<file path="src/rtl/class_merge.sv">
// Merges the class-0 and class-1 egress FIFOs into one registered stream with a valid strobe.
// The default build uses weighted round-robin; defining CLASS_MERGE_STRICT_PRIO_EN selects strict class-0 priority instead.
module class_merge #(
    parameter int DATA_SIZE = 10,
    parameter int MAIN_SIZE = 8,
    parameter int WEIGHT0   = 3,
    parameter int WEIGHT1   = 1
) (
    input  logic                 clk,
    input  logic                 reset,
    input  logic [DATA_SIZE-1:0] in0,
    input  logic [DATA_SIZE-1:0] in1,
    input  logic                 fifo_empty0,
    input  logic                 fifo_empty1,
    input  logic                 almost_full,
    output logic                 pop_0,
    output logic                 pop_1,
    output logic [DATA_SIZE-1:0] out,
    output logic                 valid_out,
    output logic                 Error
);

    typedef enum logic [1:0] {IDLE, G0, G1} state_t;

    state_t               r_state;
    state_t               w_nextState;
    logic                 w_stall;
    logic                 r_inFlight;
    logic                 r_tag;
    logic [DATA_SIZE-1:0] w_capWord;

    assign w_stall = reset | almost_full;

`ifndef CLASS_MERGE_STRICT_PRIO_EN
    localparam logic [3:0] W0 = 4'(WEIGHT0);
    localparam logic [3:0] W1 = 4'(WEIGHT1);

    logic [3:0] r_cnt;
    logic [3:0] w_nextCnt;

    always_ff @(posedge clk) begin
        if (reset) begin
            r_state <= IDLE;
            r_cnt   <= 4'd0;
        end else begin
            r_state <= w_nextState;
            r_cnt   <= w_nextCnt;
        end
    end

    // Stay on the granted class until its weight is used up, then hand over if the other class has data.
    always_comb begin
        w_nextState = r_state;
        w_nextCnt   = r_cnt;
        if (!almost_full) begin
            if (pop_0) begin
                w_nextState = G0;
                w_nextCnt   = (r_state == G0 && r_cnt < W0) ? r_cnt + 4'd1 : 4'd1;
            end else if (pop_1) begin
                w_nextState = G1;
                w_nextCnt   = (r_state == G1 && r_cnt < W1) ? r_cnt + 4'd1 : 4'd1;
            end else begin
                w_nextState = IDLE;
                w_nextCnt   = 4'd0;
            end
        end
    end

    always_comb begin
        pop_0 = 1'b0;
        pop_1 = 1'b0;
        if (!w_stall) begin
            case (r_state)
                IDLE: begin
                    if (!fifo_empty0)      pop_0 = 1'b1;
                    else if (!fifo_empty1) pop_1 = 1'b1;
                end
                G0: begin
                    if (!fifo_empty0 && r_cnt < W0) pop_0 = 1'b1;
                    else if (!fifo_empty1)          pop_1 = 1'b1;
                    else if (!fifo_empty0)          pop_0 = 1'b1;
                end
                G1: begin
                    if (!fifo_empty1 && r_cnt < W1) pop_1 = 1'b1;
                    else if (!fifo_empty0)          pop_0 = 1'b1;
                    else if (!fifo_empty1)          pop_1 = 1'b1;
                end
                default: ;
            endcase
        end
    end
`else
    always_ff @(posedge clk) begin
        if (reset) r_state <= IDLE;
        else       r_state <= w_nextState;
    end

    // The state only records the last grant so it can be observed while debugging.
    always_comb begin
        w_nextState = r_state;
        if (!almost_full) begin
            if (pop_0)      w_nextState = G0;
            else if (pop_1) w_nextState = G1;
            else            w_nextState = IDLE;
        end
    end

    always_comb begin
        pop_0 = 1'b0;
        pop_1 = 1'b0;
        if (!w_stall) begin
            if (!fifo_empty0)      pop_0 = 1'b1;
            else if (!fifo_empty1) pop_1 = 1'b1;
        end
    end
`endif

    assign w_capWord = r_tag ? in1 : in0;

    // FIFO read data arrives one cycle after the pop, so the tag picks which input to capture then.
    always_ff @(posedge clk) begin
        if (reset) begin
            r_inFlight <= 1'b0;
            r_tag      <= 1'b0;
            out        <= '0;
            valid_out  <= 1'b0;
            Error      <= 1'b0;
        end else begin
            r_inFlight <= pop_0 | pop_1;
            r_tag      <= pop_1;
            valid_out  <= r_inFlight;
            if (r_inFlight) begin
                out <= {w_capWord[DATA_SIZE-1:MAIN_SIZE], w_capWord[MAIN_SIZE-1:0]};
                if (w_capWord[DATA_SIZE-1] != r_tag) Error <= 1'b1;
            end
        end
    end

endmodule

</file>
<file path="config.mk">
export PLATFORM = asap7
export DESIGN_NAME = class_merge
export DESIGN_NICKNAME = d
export VERILOG_FILES = /design/src/rtl/class_merge.sv
export SDC_FILE = /design/constraint.sdc
export NUM_CORES = 1
export LEC_CHECK = 0
export BUFFER_PORTS_ARGS = -buffer_cell BUFx4_ASAP7_75t_R
export CELL_PAD_IN_SITES_DETAIL_PLACEMENT = 0
export CELL_PAD_IN_SITES_GLOBAL_PLACEMENT = 2
export CORE_MARGIN = 1
export CORE_UTILIZATION = 32
export CORNER = BC
export DETAILED_ROUTE_END_ITERATION = 7
export GPL_ROUTABILITY_DRIVEN = 0
export PLACE_DENSITY_LB_ADDON = 0.1
export REMOVE_ABC_BUFFERS = 1
export SLEW_MARGIN = 40
export SYNTH_ARGS = -nofsm -noshare
export SYNTH_HDL_FRONTEND = slang
export SYNTH_SLANG_ARGS = --single-unit
</file>
<file path="constraint.sdc">
# times in ps, capacitances in fF
create_clock -name clk -period 340 [get_ports clk]
set_clock_uncertainty 5 [all_clocks]
set_input_delay 17 -clock clk [delete_from_list [all_inputs] [get_ports clk]]
set_output_delay 17 -clock clk [all_outputs]
set_load 5 [all_outputs]
</file>
<file path="asap7_excerpts/config.mk">
# From asap7/config.mk (excerpt)
# The design's config.mk overrides what is set with ?=.
export DONT_USE_CELLS          = *x1p*_ASAP7* *xp*_ASAP7*
export DONT_USE_CELLS          += SDF* ICG*
export PLACE_DENSITY ?= 0.60
export MIN_ROUTING_LAYER       ?= M2
export MIN_CLK_ROUTING_LAYER   ?= M4
export MAX_ROUTING_LAYER       ?= M7
</file>
<file path="asap7_excerpts/tech.lef">
# From asap7/lef/asap7_tech_1x_201209.lef (excerpt)
LAYER M1
  TYPE ROUTING ;
  DIRECTION VERTICAL ;
  PITCH 0.036 ;
  WIDTH 0.018 ;
END M1
LAYER M2
  TYPE ROUTING ;
  DIRECTION HORIZONTAL ;
  WIDTH 0.018 ;
  PITCH 0.045 0.036 ;
END M2
LAYER M3
  TYPE ROUTING ;
  DIRECTION VERTICAL ;
  PITCH 0.036 ;
  WIDTH 0.018 ;
END M3
LAYER M4
  TYPE ROUTING ;
  DIRECTION HORIZONTAL ;
  PITCH 0.048 ;
  WIDTH 0.024 ;
END M4
LAYER M5
  TYPE ROUTING ;
  DIRECTION VERTICAL ;
  PITCH 0.048 ;
  WIDTH 0.024 ;
END M5
LAYER M6
  TYPE ROUTING ;
  DIRECTION HORIZONTAL ;
  PITCH 0.064 ;
  WIDTH 0.032 ;
END M6
LAYER M7
  TYPE ROUTING ;
  DIRECTION VERTICAL ;
  PITCH 0.064 ;
  WIDTH 0.032 ;
  TYPE ROUTING ;
  DIRECTION VERTICAL ;
END M7
# From asap7/lef/asap7sc7p5t_28_R_1x_220121a.lef (excerpt)
SITE asap7sc7p5t
  CLASS CORE ;
  SIZE 0.054 BY 0.270 ;
END asap7sc7p5t
</file>
<file path="asap7_excerpts/setRC.tcl">
# From asap7/setRC.tcl (excerpt)
# Resistance in kohm and capacitance in fF, per um of wire. Final timing uses extracted values instead.
set_layer_rc -layer M2 -resistance 4.62311E-02 -capacitance 1.84542E-01
set_layer_rc -layer M3 -resistance 3.63251E-02 -capacitance 1.53955E-01
set_layer_rc -layer M4 -resistance 2.03083E-02 -capacitance 1.89434E-01
set_layer_rc -layer M5 -resistance 1.93005E-02 -capacitance 1.71593E-01
set_layer_rc -layer M6 -resistance 1.18619E-02 -capacitance 1.76146E-01
set_layer_rc -layer M7 -resistance 1.25311E-02 -capacitance 1.47030E-01
set_wire_rc -signal -resistance 3.23151E-02 -capacitance 1.73323E-01
set_wire_rc -clock -resistance 5.13971E-02 -capacitance 1.44549E-01
</file>
<file path="asap7_excerpts/cells.lib">
/* An excerpt, not the whole library; the values are those that the flow read. Cells: for some kinds
   of gate, the type with the most instances after synthesis of the first run. Some cells of the
   worst setup path after synthesis of the first run are included. Delay tables are given for some
   arcs of that path, cut to the rows and columns near its slews and loads. Further tables are
   examples, with their first few index points only. Units and nominal conditions, the same in each
   file, are given once. Other cells, attributes and tables are omitted. */
/* asap7/lib/NLDM/asap7sc7p5t_INVBUF_RVT_FF_nldm_220122.lib.gz */
library (asap7sc7p5t_INVBUF_RVT_FF_nldm_211120) {
  delay_model : table_lookup;
  capacitive_load_unit (1,ff);
  leakage_power_unit : "1pW";
  time_unit : "1ps";
  voltage_unit : "1V";
  input_threshold_pct_fall : 50;
  input_threshold_pct_rise : 50;
  nom_temperature : 0;
  nom_voltage : 0.77;
  output_threshold_pct_fall : 50;
  output_threshold_pct_rise : 50;
  slew_lower_threshold_pct_fall : 10;
  slew_lower_threshold_pct_rise : 10;
  slew_upper_threshold_pct_fall : 90;
  slew_upper_threshold_pct_rise : 90;
  operating_conditions (PVT_0P77V_0C) {
    process : 1;
    temperature : 0;
    voltage : 0.77;
  }
  lu_table_template (delay_template_7x7_x1) {
    variable_1 : input_net_transition;
    variable_2 : total_output_net_capacitance;
  }
  cell (INVx1_ASAP7_75t_R) {
    area : 0.04374;
    leakage_power () {
      value : 32.6162;
    }
    pin (Y) {
      direction : output;
      function : "!A";
      max_capacitance : 46.08;
      timing () {
        related_pin : "A";
        timing_sense : negative_unate;
        timing_type : combinational;
        cell_fall (delay_template_7x7_x1) {
          index_1 ("10, 20, 40");
          index_2 ("1.44, 2.88, 5.76, 11.52");
          values ( \
            "7.93671, 11.3697, 17.9746, 31.2557", \
            "10.1602, 14.3589, 21.2492, 34.4354", \
            "13.0167, 18.6943, 27.2499, 40.9069" \
          );
        }
      }
    }
    pin (A) {
      direction : input;
      capacitance : 0.683716;
    }
  }
}
/* asap7/lib/NLDM/asap7sc7p5t_SIMPLE_RVT_FF_nldm_211120.lib.gz */
library (asap7sc7p5t_SIMPLE_RVT_FF_nldm_250407) {
  lu_table_template (delay_template_7x7) {
    variable_1 : input_net_transition;
    variable_2 : total_output_net_capacitance;
  }
  power_lut_template (power_template_7x7) {
    variable_1 : input_transition_time;
    variable_2 : total_output_net_capacitance;
  }
  cell (AND2x2_ASAP7_75t_R) {
    area : 0.08748;
    cell_leakage_power : 91.3895;
    leakage_power () {
      value : 91.3895;
    }
    pin (Y) {
      direction : output;
      function : "(A * B)";
      max_capacitance : 92.16;
      internal_power () {
        related_pin : "B";
        rise_power (power_template_7x7) {
          index_1 ("5, 10");
          index_2 ("1.44, 2.88");
          values ( \
            "0.577474, 0.596758", \
            "0.568742, 0.585598" \
          );
        }
      }
    }
    pin (A) {
      direction : input;
      capacitance : 0.565527;
    }
    pin (B) {
      direction : input;
      capacitance : 0.577011;
    }
  }
  cell (AND3x1_ASAP7_75t_R) {
    area : 0.08748;
    pin (Y) {
      direction : output;
      function : "(A * B * C)";
      max_capacitance : 46.08;
      timing () {
        related_pin : "C";
        timing_sense : positive_unate;
        timing_type : combinational;
        cell_fall (delay_template_7x7) {
          index_1 ("10, 20");
          index_2 ("0.72, 1.44, 2.88");
          values ( \
            "13.1027, 15.0537, 18.5917", \
            "15.9746, 17.9579, 21.5274" \
          );
        }
      }
    }
    pin (A) {
      direction : input;
      capacitance : 0.653322;
    }
    pin (B) {
      direction : input;
      capacitance : 0.612447;
    }
    pin (C) {
      direction : input;
      capacitance : 0.645417;
    }
  }
  cell (NAND2x1_ASAP7_75t_R) {
    area : 0.08748;
    cell_leakage_power : 73.0228;
    leakage_power () {
      value : 73.0228;
    }
    pin (Y) {
      direction : output;
      function : "(!A) + (!B)";
      max_capacitance : 46.08;
    }
    pin (A) {
      direction : input;
      capacitance : 1.07898;
    }
    pin (B) {
      direction : input;
      capacitance : 1.08055;
    }
  }
  cell (NAND2x2_ASAP7_75t_R) {
    area : 0.1458;
    pin (Y) {
      direction : output;
      function : "(!A) + (!B)";
      max_capacitance : 92.16;
      timing () {
        related_pin : "B";
        timing_sense : negative_unate;
        timing_type : combinational;
        cell_rise (delay_template_7x7) {
          index_1 ("10, 20");
          index_2 ("2.88, 5.76, 11.52");
          values ( \
            "10.0419, 14.0515, 21.8378", \
            "12.9648, 17.418, 25.23" \
          );
        }
      }
    }
    pin (A) {
      direction : input;
      capacitance : 2.09909;
    }
    pin (B) {
      direction : input;
      capacitance : 2.22176;
    }
  }
  cell (OR4x1_ASAP7_75t_R) {
    area : 0.10206;
    pin (Y) {
      direction : output;
      function : "(A) + (B) + (C) + (D)";
      max_capacitance : 46.08;
      timing () {
        related_pin : "C";
        timing_sense : positive_unate;
        timing_type : combinational;
        cell_fall (delay_template_7x7) {
          index_1 ("20, 40");
          index_2 ("0.72, 1.44, 2.88");
          values ( \
            "27.6714, 30.5369, 35.2469", \
            "30.6466, 33.6204, 38.3894" \
          );
        }
      }
    }
    pin (A) {
      direction : input;
      capacitance : 0.65693;
    }
    pin (B) {
      direction : input;
      capacitance : 0.613645;
    }
    pin (C) {
      direction : input;
      capacitance : 0.612334;
    }
    pin (D) {
      direction : input;
      capacitance : 0.630443;
    }
  }
}
/* asap7/lib/NLDM/asap7sc7p5t_SEQ_RVT_FF_nldm_220123.lib */
library (asap7sc7p5t_SEQ_RVT_FF_nldm_220123) {
  lu_table_template (delay_template_7x7) {
    variable_1 : input_net_transition;
    variable_2 : total_output_net_capacitance;
  }
  power_lut_template (passive_power_template_7x1) {
    variable_1 : input_transition_time;
  }
  cell (DFFHQNx1_ASAP7_75t_R) {
    area : 0.2916;
    leakage_power () {
      value : 150.698;
    }
    pin (QN) {
      direction : output;
      function : "IQN";
      max_capacitance : 46.08;
      timing () {
        related_pin : "CLK";
        timing_sense : non_unate;
        timing_type : rising_edge;
        cell_fall (delay_template_7x7) {
          index_1 ("5, 10");
          index_2 ("2.88, 5.76");
          values ( \
            "41.5655, 50.4255", \
            "43.095, 51.954" \
          );
        }
      }
    }
    pin (CLK) {
      direction : input;
      capacitance : 0.52201;
      internal_power () {
        when : "(!D * !QN)";
        fall_power (passive_power_template_7x1) {
          index_1 ("5, 10");
          values ( \
            "0.729938, 0.724046" \
          );
        }
      }
    }
    pin (D) {
      direction : input;
      capacitance : 0.62135;
    }
    ff (IQN,IQNN) {
      clocked_on : "CLK";
      next_state : "!D";
    }
  }
}
</file>
# Yosys cells after proc, flatten, opt, wreduce, memory -nomap -nowiden
# Index checks and enable logic that the tools add are counted.
# word_totals
ff_bits	20
out_inout_bits	14
# op_classes
eq_ne	3
n_mux	19
reduce_logical	8
n_lt_le_gt_ge	2
bitwise	2
add_sub_neg	1
# ops
operator	n
2-to-1 mux 4 bit	4
2-to-1 mux 1 bit	10
2-to-1 mux 10 bit	1
case mux 1 bit (3 select lines)	2
adder 4 x 1 -> 4 bit, second input constant	1
logical AND 1 bit	4
less-than comparator 4 x 1 -> 1 bit, second input constant	1
less-than comparator 4 x 2 -> 1 bit, second input constant	1
2-to-1 mux 2 bit	2
== test 2 x 1 -> 1 bit, second input constant	1
== test 2 bit, second input constant	1
zero test 1 bit	2
zero test 2 bit	1
bitwise OR 1 bit	2
AND reduction 2 bit	1
inequality test 1 bit	1

# Depth between registers and ports, before layout
# Gate-level depths: netlist of the first run.
# depth
ltp_word	7
mapped_depth	5
ltp_nobuf	4

# Least setup slack after synthesis of the first run
# No wires, ideal clock.
# synth_timing
kind	flip-flop to output port
from	register r_state[0]
to	output pop_0
setup_slack_ps	188.9
stages_incl_launch_ff	5
t_arrival_ps	129.1
cell_sequence	DFFHQNx1 -> OR4x1 -> AND3x1 -> NAND2x2 -> INVx1
# synth_via
elab_chain_cells	3
word_cells_on_any_way	5
# synth_rtl
element	line	text
from (decl)	25	state_t r_state;
from (signal assigned)	46	r_state <= w_nextState;
== test 2 bit, or another cell as far along	73	case (r_state)
case mux 1 bit (3 select lines) (*)	73	
2-to-1 mux 1 bit (*)	72	if (!w_stall) begin
to (decl)	16	output logic pop_0,
# Mark *: on every way between the ends. The rest lies on a longest branch, timed or not.

# Worst setup path in the final report of the first run
# layout_timing
from	register r_cnt[1]
to	output pop_1
# layout_via
elab_chain_cells	5
word_cells_on_any_way	8
# layout_rtl
element	line	text
from (decl)	38	logic [3:0] r_cnt;
from (signal assigned)	47	r_cnt <= w_nextCnt;
less-than comparator 4 x 1 -> 1 bit / less-than comparator 4 x 2 -> 1 bit (equally long branches)	84, 79	
logical AND 1 bit (on tied branches)	84, 79	
2-to-1 mux 1 bit (on tied branches)	84, 79	
case mux 1 bit (3 select lines) (*)	73	
2-to-1 mux 1 bit (*)	72	
to (decl)	17	output logic pop_1,
# Marked as above.

# Use of the excerpt's cells after synthesis of the first run
# synth_cell_usage
lib_cell	n	area_um2
DFFHQNx1	18	5.249
INVx1	18	0.787
AND2x2	12	1.050
NAND2x1	12	1.050
OR4x1	3	0.306
AND3x1	3	0.262
NAND2x2	1	0.146
types not in the excerpt (16)	51	5.336
all cells	118	14.186

# Slew, load and delay along the worst setup path after synthesis of the first run
# No wires, ideal clock.
# synth_launch
kind	flip-flop to output port
launch_clock_arrival_ps	0.0
# synth_arcs
lib_cell	pins	edges	in_slew_ps	output_load_fF	cell_delay_ps
DFFHQNx1	CLK->QN	rise->fall	0.0	4.83	46.0
OR4x1	C->Y	fall->fall	33.9	1.87	34.1
AND3x1	C->Y	fall->fall	16.1	2.22	18.8
NAND2x2	B->Y	fall->rise	13.3	3.31	11.6
INVx1	A->Y	rise->fall	17.5	5.00	18.6
# synth_path_end
t_arrival_ps	129.1
required_ps	318.0
setup_slack_ps	188.9

==> results of run 1 <==
layer usage:
layer  GRT usage  up-vias  share of wire
M2         0.106      540           0.44
M6             0        0              0
M4        0.0207       19          0.085
M1             -      453              -
M3        0.0767       56           0.41
M5        0.0257        0          0.063
M7             0        -              0
path summary, 6_finish.rpt:
kind                                                 to
worst max-delay path                              pop_1
worst min-delay path            r_state[1]$_SDFFE_PP0N_
worst max register to register    r_cnt[0]$_SDFFE_PP0N_
worst min register to register  r_state[0]$_SDFFE_PP0N_
layout make-up:
type	count	area, um^2
multi-input cells	73	7.36
repair buffers	39	3.95
inverters	19	0.846
flip-flops and latches	18	5.25
clock buffers	4	0.335
well taps	48	1.40
fillers	225	23.5
logic make-up (layout without fill, tap and decap cells):
logic type                after synthesis  after routing  synth area share
and+or+nand+nor                        42             42             0.271
AOI/OAI and AO/OA                      30             30             0.236
buffers and inverters                  27             62             0.111
DFF                                    18             18             0.370
xor gates and xnor gates                1              1            0.0113
worst max-delay path: cells and delay by family (launching register included):
kind / cells / cell delay, ps
and+or+nand+nor: 3 / 59
buffers and inverters: 1 / 20
DFF: 1 / 59
AOI/OAI and AO/OA: 1 / 22
what timing repair did:
item / 4_1_cts / 5_1_grt
hold buffers: 1 / 0
hold endpoints to repair: 2 / 0
resized for setup: 0 / 0
registers in the layout (all words and copies together) (netlist names):
register    count
r_inFlight      1
r_state         2
Error           1
out            10
valid_out       1
r_cnt           2
r_tag           1
power by group through the flow:
stage	Combinational, mW	Clock, mW	Sequential (mW)
6_report	0.0470	0.0450	0.0913
5_1_grt	0.0489	0.0485	0.0918
4_1_cts	0.0475	0.0460	0.0914
3_5_place_dp	0.0470	0	0.0946
3_3_place_gp	0.0472	0	0.0944
2_1_floorplan	0.0279	0	0.0938
cells in the final DEF (no fill, tap or decap), drive strengths merged:
cell type and count:
AND2 13, AND3 3, AND4 1, AO21 10, AOI21 3, AOI211 1
BUF 43, DFFHQN 18, INV 19, NAND2 13, NOR2 6, OA21 3
OA211 10, OA31 1, OAI21 1, OAI22 1, OR3 3, OR4 3
XNOR2 1
==> results.cfg, run 1 <==
[outcome]
status = finished, final reports clean

[clocking]
clockRootBuffer = BUFx2
clk_pin_slew_ps = 24
postCtsSetupRepairBufs = 0
htree_levels = 1
cts.sinks = 18
cts_tree = built
cts_max_path_buffers = 2
insertion_delay_ps = 33
cts_buffers = 3

[pwr]
intPower_mw = 0.132
p_comb_frac = 0.256
seq_power_share = 0.498
p_clk_frac = 0.245
p_total_mw = 0.183
leakage_nw = 11.9
p_per_area_nw_per_um2 = 9570
power.share.switching = 0.278
vdd_ir_drop_max_mv = 1.77
switching_power_mw = 0.0509

[global_route]
grt_start_max_net_pins = 23
grt_pass1_wl_um = 447
grt_pass1_vias = 1043
grt_usage = 0.0464
overflow = 0

[setup_path]
reg2reg_from = r_cnt[1]$_SDFFE_PP0N_
end_kind = primary output
crit_path_cell_trace = AOI211x1 > OR3x1 > NOR2x1 > AND2x2 > BUFx4
critPathArrivalTime_ps = 194
crit_slowest_cell = DFFHQNx1
crit_path_start = r_cnt[1]$_SDFFE_PP0N_
reg2reg_depth = 4
slowest_delay_ps = 59
crit_fanout = 7
setup.worst_path.start_class = register
required_ps = 318
r2r_slack_ps = 182
critPathKind = reg -> out

[route]
vias = 1068
antenna_left = 0
m3WireLength_um = 110
drt-total-wl_um = 270
vias_per_cell = 5.31
wl_m2_um = 120
first_pass_iters = 2
wl_per_cell_um = 1.34
route.detailed.drc = 0
dr_wl_m4_um = 23
drt_iter0_drc = 19

[finish]
area_growth_pct = 34.9
fin_util = 0.448
stdcell_area_um2 = 19.1
fin_cells = 201
nets = 179
drive_gt1_frac = 0.477
antenna-diode-count = 0

[sta]
setup-violations-final = 0
period_share = 0.637
relSlewSlack = 0.581
finalWorstSetupSlack_ps = 124
finalSetupTns_ps = 0
fin_crit_ps = 216
worstMarginPinSlew_ps = 134
hold_ws_ps = 1.76
hold_violations = 0
grt_setup_unrepaired = no
slew_violations = 0
max_freq_mhz = 4620

[hold_path]
min_delay_path_depth = 3
hold_start = reset
holdCritPathClass = in -> reg

[synthesis]
synth_area_um2 = 14.2
seq_area_frac_synth = 0.370
async_flop_share = 0
yosysUniqueCellTypes = 23
ys_ff_latch = 18
yosysWarnings = 1
synth_area_leaders = DFFHQNx1, OA211x2, AND2x2
ys.flop_type = DFFHQNx1
yosysTopAreaCellShare = 0.370
synth.top_cells.by_count = DFFHQNx1, INVx1, AND2x2, NAND2x1
synthesis.instances = 118
synth_area_leader_cell = DFFHQNx1
syn_avg_cell_area_um2 = 0.120

[floorplanning]
dieHeight_um = 8.66
fp.coreArea_um2 = 42.7
die_x_um = 8.66
start_util = 0.332
die-area_um2 = 75.0
ios = 39
num_rows = 24

[placement]
dpl.cell_count = 196
post-place-ws_ps = 163
place_area_um2 = 18.7
dp_hpwl_um = 209
io_buffers = 38

[run]
cap_violations = 0
No activity file was read; power rests on OpenSTA's default activity.
==> run 2, diff against run 1 <==
--- a/config.mk
+++ b/config.mk
@@ -5,11 +5,12 @@
 export SDC_FILE = /design/constraint.sdc
 export NUM_CORES = 1
 export LEC_CHECK = 0
+export ABC_AREA = 1
 export BUFFER_PORTS_ARGS = -buffer_cell BUFx4_ASAP7_75t_R
 export CELL_PAD_IN_SITES_DETAIL_PLACEMENT = 0
 export CELL_PAD_IN_SITES_GLOBAL_PLACEMENT = 2
 export CORE_MARGIN = 1
-export CORE_UTILIZATION = 32
+export CORE_UTILIZATION = 29
 export CORNER = BC
 export DETAILED_ROUTE_END_ITERATION = 7
 export GPL_ROUTABILITY_DRIVEN = 0
==> constraint.sdc (replaced) <==
# times in ps, capacitances in fF
create_clock -name clk -period 205 [get_ports clk]
set_clock_uncertainty 5 [all_clocks]
set_input_delay 10.25 -clock clk [delete_from_list [all_inputs] [get_ports clk]]
set_output_delay 10.25 -clock clk [all_outputs]
set_load 5 [all_outputs]
==> results.cfg, run 2 <==
[finish]
layout_commonest_cell = BUFx4
antenna-diode-count = 0
largest_reg_flops = 10
fin_cells = 213
area_growth_pct = 44.5
nets = 189
layout_common_cells = BUFx4, INVx1, OR2x2
drive_gt1_frac = 0.460
regMostFlops = out
largestRegisters = out: 10 flops, r_cnt: 2 flops, r_state: 2 flops

[synthesis]
yosysWarnings = 1
yosysUniqueCellTypes = 16
synth.top_cells.by_count = INVx1, DFFHQNx1, OR2x2, NOR2x1, NAND2x1
async_flop_share = 0
synth_area_um2 = 13.6
yosysTopAreaCellShare = 0.387
synth_area_leader_cell = DFFHQNx1
seq_area_frac_synth = 0.387
synth_area_leaders = DFFHQNx1, OR2x2, NOR2x1
syn_avg_cell_area_um2 = 0.115
ys.flop_type = DFFHQNx1
synth.most_common_cell = INVx1
synthesis.instances = 118
ys_ff_latch = 18

[route]
vias_per_cell = 5.07
m3WireLength_um = 126
wl_per_cell_um = 1.37
antenna_left = 0
wl_m2_um = 124
drt-total-wl_um = 291
first_pass_iters = 3
route.detailed.drc = 0
drt_iter0_drc = 10
dr_wl_m4_um = 25
vias = 1080

[clocking]
htree_levels = 1
cts.sinks = 18
insertion_delay_ps = 34
cts_max_path_buffers = 2
cts_buffers = 3
clockRootBuffer = BUFx2
clk_pin_slew_ps = 25
cts_tree = built

[setup_path]
critPathArrivalTime_ps = 180
required_ps = 190
crit_fanout = 4
critPathKind = reg -> out
crit_path_start = r_state[1]$_SDFFE_PP0N_
setup.worst_path.start_class = register
reg2reg_from = r_state[1]$_SDFFE_PP0N_
end_kind = primary output

[floorplanning]
dieHeight_um = 8.84
num_rows = 25
die_x_um = 8.84
start_util = 0.296
die-area_um2 = 78.2
ios = 39
fp.coreArea_um2 = 45.9

[pwr]
p_per_area_nw_per_um2 = 15800
vdd_ir_drop_max_mv = 2.87
leakage_nw = 12.9

[sta]
fin_crit_ps = 196
max_freq_mhz = 5110
grt_setup_unrepaired = no
relSlewSlack = 0.759
finalSetupTns_ps = 0
slew_violations = 0
worstMarginPinSlew_ps = 77.1
hold_violations = 0
setup-violations-final = 0
period_share = 0.954

[global_route]
grt_usage = 0.0484
overflow = 0
grt_pass1_vias = 1125
grt_pass1_wl_um = 479
grt_start_max_net_pins = 13

[placement]
io_buffers = 38
dpl.cell_count = 203
dp_hpwl_um = 229

[outcome]
status = finished, final reports clean

[hold_path]
hold_start = in1[4]
holdCritPathClass = in -> reg

[run]
cap_violations = 0
run 2: cell type report:
cell class,instances,area (um^2)
Sequential cell,18,5.28
Multi-Input combinational cell,72,7.01
Timing Repair Buffer,45,4.45
Inverter,24,1.08
Clock buffer,4,0.335
Tap cell,50,1.46
Fill cell,260,26.3
run 2: layer usage:
layer	vias to the layer above	share of wire	global-route usage
M1	462	-	-
M2	540	0.43	0.105
M3	57	0.43	0.0894
M4	21	0.086	0.0218
M5	0	0.055	0.0201
M6	0	0	0
M7	-	0	0
run 2: critical path, stage by stage, from the launching register on:
cell	delay [ps]
DFFHQNx1	44
INVx1	17
NOR3x1	12
NAND2x1	12
OAI21x1	15
NAND2x2	17
INVx1	7
BUFx4	22
run 2: kinds of logic (layout without fill, tap and decap cells):
kind of cell | count (synthesis) | after routing | share of synthesized area
and+or+nand+nor | 51 | 51 | 0.340
buffers and inverters | 28 | 73 | 0.101
AOI/OAI and AO/OA | 21 | 21 | 0.172
DFF | 18 | 18 | 0.387
run 2: worst paths after layout:
| kind | slack (ps) | cells after the start | end |
|---|---|---|---|
| setup reg to reg | 61 | 7 | r_inFlight$_SDFF_PP0_ |
| hold / removal | 1 | 3 | out[4]$_SDFFE_PP0P_ |
| setup / recovery | 9 | 7 | pop_1 |
| hold reg to reg | 39 | 2 | Error$_SDFFE_PP0P_ |
run 2: stage by stage:
stage | setup slack, ps | utilization | hold WS [ps] | total power [mW] | cell area (um^2)
final | 9.39 | 0.427 | 1.11 | 0.309 | 19.6
after global routing | 2.05 | 0.427 | 1.42 | 0.317 | 19.6
after CTS | 3.31 | 0.423 | 0.348 | 0.310 | 19.4
after detailed placement | 35.6 | 0.407 | 35.1 | 0.235 | 18.7
after global placement | 38.1 | 0.407 | 35.7 | 0.235 | 18.7
after floorplan | 48.7 | - | 16.3 | 0.202 | 13.3
run 2: power by group:
| group | switching, mW | internal, mW | total [mW] |
|---|---|---|---|
| Clock | 0.0442 | 0.0316 | 0.0758 |
| Sequential | 0.00678 | 0.144 | 0.150 |
| Combinational | 0.0381 | 0.0446 | 0.0828 |
| Total | 0.0891 | 0.220 | 0.309 |
run 2: timing repair:
item                                   CTS  global route
setup endpoints to repair                1             1
hold buffers                             3             0
setup buffers                            2             1
endpoints found under the hold margin    2             0
resized for setup                        0             3
pin swaps                                0             1
==> run 3, diff against run 2 <==
--- a/config.mk
+++ b/config.mk
@@ -15,7 +15,6 @@
 export DETAILED_ROUTE_END_ITERATION = 7
 export GPL_ROUTABILITY_DRIVEN = 0
 export PLACE_DENSITY_LB_ADDON = 0.1
-export REMOVE_ABC_BUFFERS = 1
 export SLEW_MARGIN = 40
 export SYNTH_ARGS = -nofsm -noshare
 export SYNTH_HDL_FRONTEND = slang
==> results.cfg, run 3 (same netlist as run 2, synthesis figures left out) <==
[route]
wl_per_cell_um = 1.37
drt_iter0_drc = 27
vias = 1052
antenna_left = 0
route.detailed.drc = 0
drt-total-wl_um = 290
vias_per_cell = 4.96
first_pass_iters = 3

[floorplanning]
ios = 39
dieHeight_um = 8.84
die-area_um2 = 78.2
num_rows = 25
start_util = 0.296
fp.coreArea_um2 = 45.9
die_x_um = 8.84

[global_route]
grt_use_m3 = 0.103
grt_busiest_layer = M3
overflow = 0
grt_start_max_net_pins = 13
grt_usage = 0.0510
grt_use_m2 = 0.0977
m4_usage = 0.0186
grt_pass1_wl_um = 491
grt_pass1_vias = 1162

[hold_path]
holdCritPathClass = in -> reg
min_delay_path_depth = 2

[finish]
largestRegisters = out: 10 flops, r_cnt: 2 flops, r_state: 2 flops
regMostFlops = out
fin_cells = 212
layout_common_cells = BUFx4, INVx1, OR2x2
nets = 188
largest_reg_flops = 10
fin_util = 0.425
stdcell_area_um2 = 19.5
layout_commonest_cell = BUFx4
antenna-diode-count = 0
area_growth_pct = 43.8
drive_gt1_frac = 0.451

[sta]
setup-violations-final = 0
worstMarginPinSlew_ps = 77.0
relSlewSlack = 0.759
max_freq_mhz = 5120
hold_violations = 0
fin_crit_ps = 195
hold_ws_ps = 2.10
slew_violations = 0
period_share = 0.952

[clocking]
clockRootBuffer = BUFx2
insertion_delay_ps = 33
clk_pin_slew_ps = 23
cts_max_path_buffers = 2
cts_tree = built
cts.sinks = 18
htree_levels = 1
cts_buffers = 3

[placement]
place_area_um2 = 18.7
dp_hpwl_um = 229
dpl.cell_count = 203
io_buffers = 38

[setup_path]
crit_path_cell_trace = NOR3x1 > NAND2x1 > OAI21x1 > NAND2x2 > INVx1 > BUFx4
end_kind = primary output
crit_fanout = 5
critPathArrivalTime_ps = 180
reg2reg_depth = 7
setup.worst_path.start_class = register
critPathKind = reg -> out
crit_slowest_cell = DFFHQNx1
required_ps = 190
slowest_delay_ps = 55
critical_path_depth = 6
path_buf_inv = 2
critPathTopFamily = flip-flops

[synthesis]
syn-num-nets = 143

[pwr]
leakage_nw = 12.8
vdd_ir_drop_max_mv = 2.78
p_per_area_nw_per_um2 = 15700

[outcome]
status = finished, final reports clean

[run]
cap_violations = 0
==> run 3: report_power, final <==
part,leakage [nW],internal [mW],switching [mW]
Clock,0.217,0.0316,0.0424
Sequential,2.98,0.143,0.00693
Combinational,9.63,0.0439,0.0379
==> run 3: layout make-up <==
class                           instances  area [um^2]
Tap cell                               50         1.46
Clock buffer                            4        0.335
Timing Repair Buffer                   44         4.37
Inverter                               24         1.08
Multi-Input combinational cell         72         7.01
Fill cell                             274         26.4
Sequential cell                        18         5.26
==> run 3: repair_timing <==
| item | in CTS | in global routing |
|---|---|---|
| hold endpoints to repair | 2 | 0 |
| hold buffers | 2 | 0 |
| setup buffers | 2 | 1 |
| pin swaps | 0 | 1 |
| setup endpoints to repair | 1 | 1 |
| gates resized for setup | 0 | 2 |
==> run 3: through the flow <==
step	power, mW	TNS [ps]	setup WS [ps]
floorplan	0.203	0	48.7
global placement	0.235	0	37.9
detailed placement	0.235	0	35.5
CTS	0.309	0	2.56
global route	0.317	-0.890	-0.890
finish	0.306	0	9.79
==> run 3: worst paths after layout <==
| path | start | to | slack (ps) |
|---|---|---|---|
| max | r_state[0]$_SDFFE_PP0N_ | pop_1 | 10 |
| min | reset | valid_out$_SDFF_PP0_ | 2 |
| max reg2reg | r_state[1]$_SDFFE_PP0N_ | r_cnt[0]$_SDFFE_PP0N_ | 57 |
| min reg2reg | Error$_SDFFE_PP0P_ | Error$_SDFFE_PP0P_ | 39 |
==> run 3: per-layer routing <==
layer,vias up,routed length (um)
M7,-,0
M6,0,0
M5,0,22
M4,28,19
M3,57,142
M2,507,106
M1,460,-
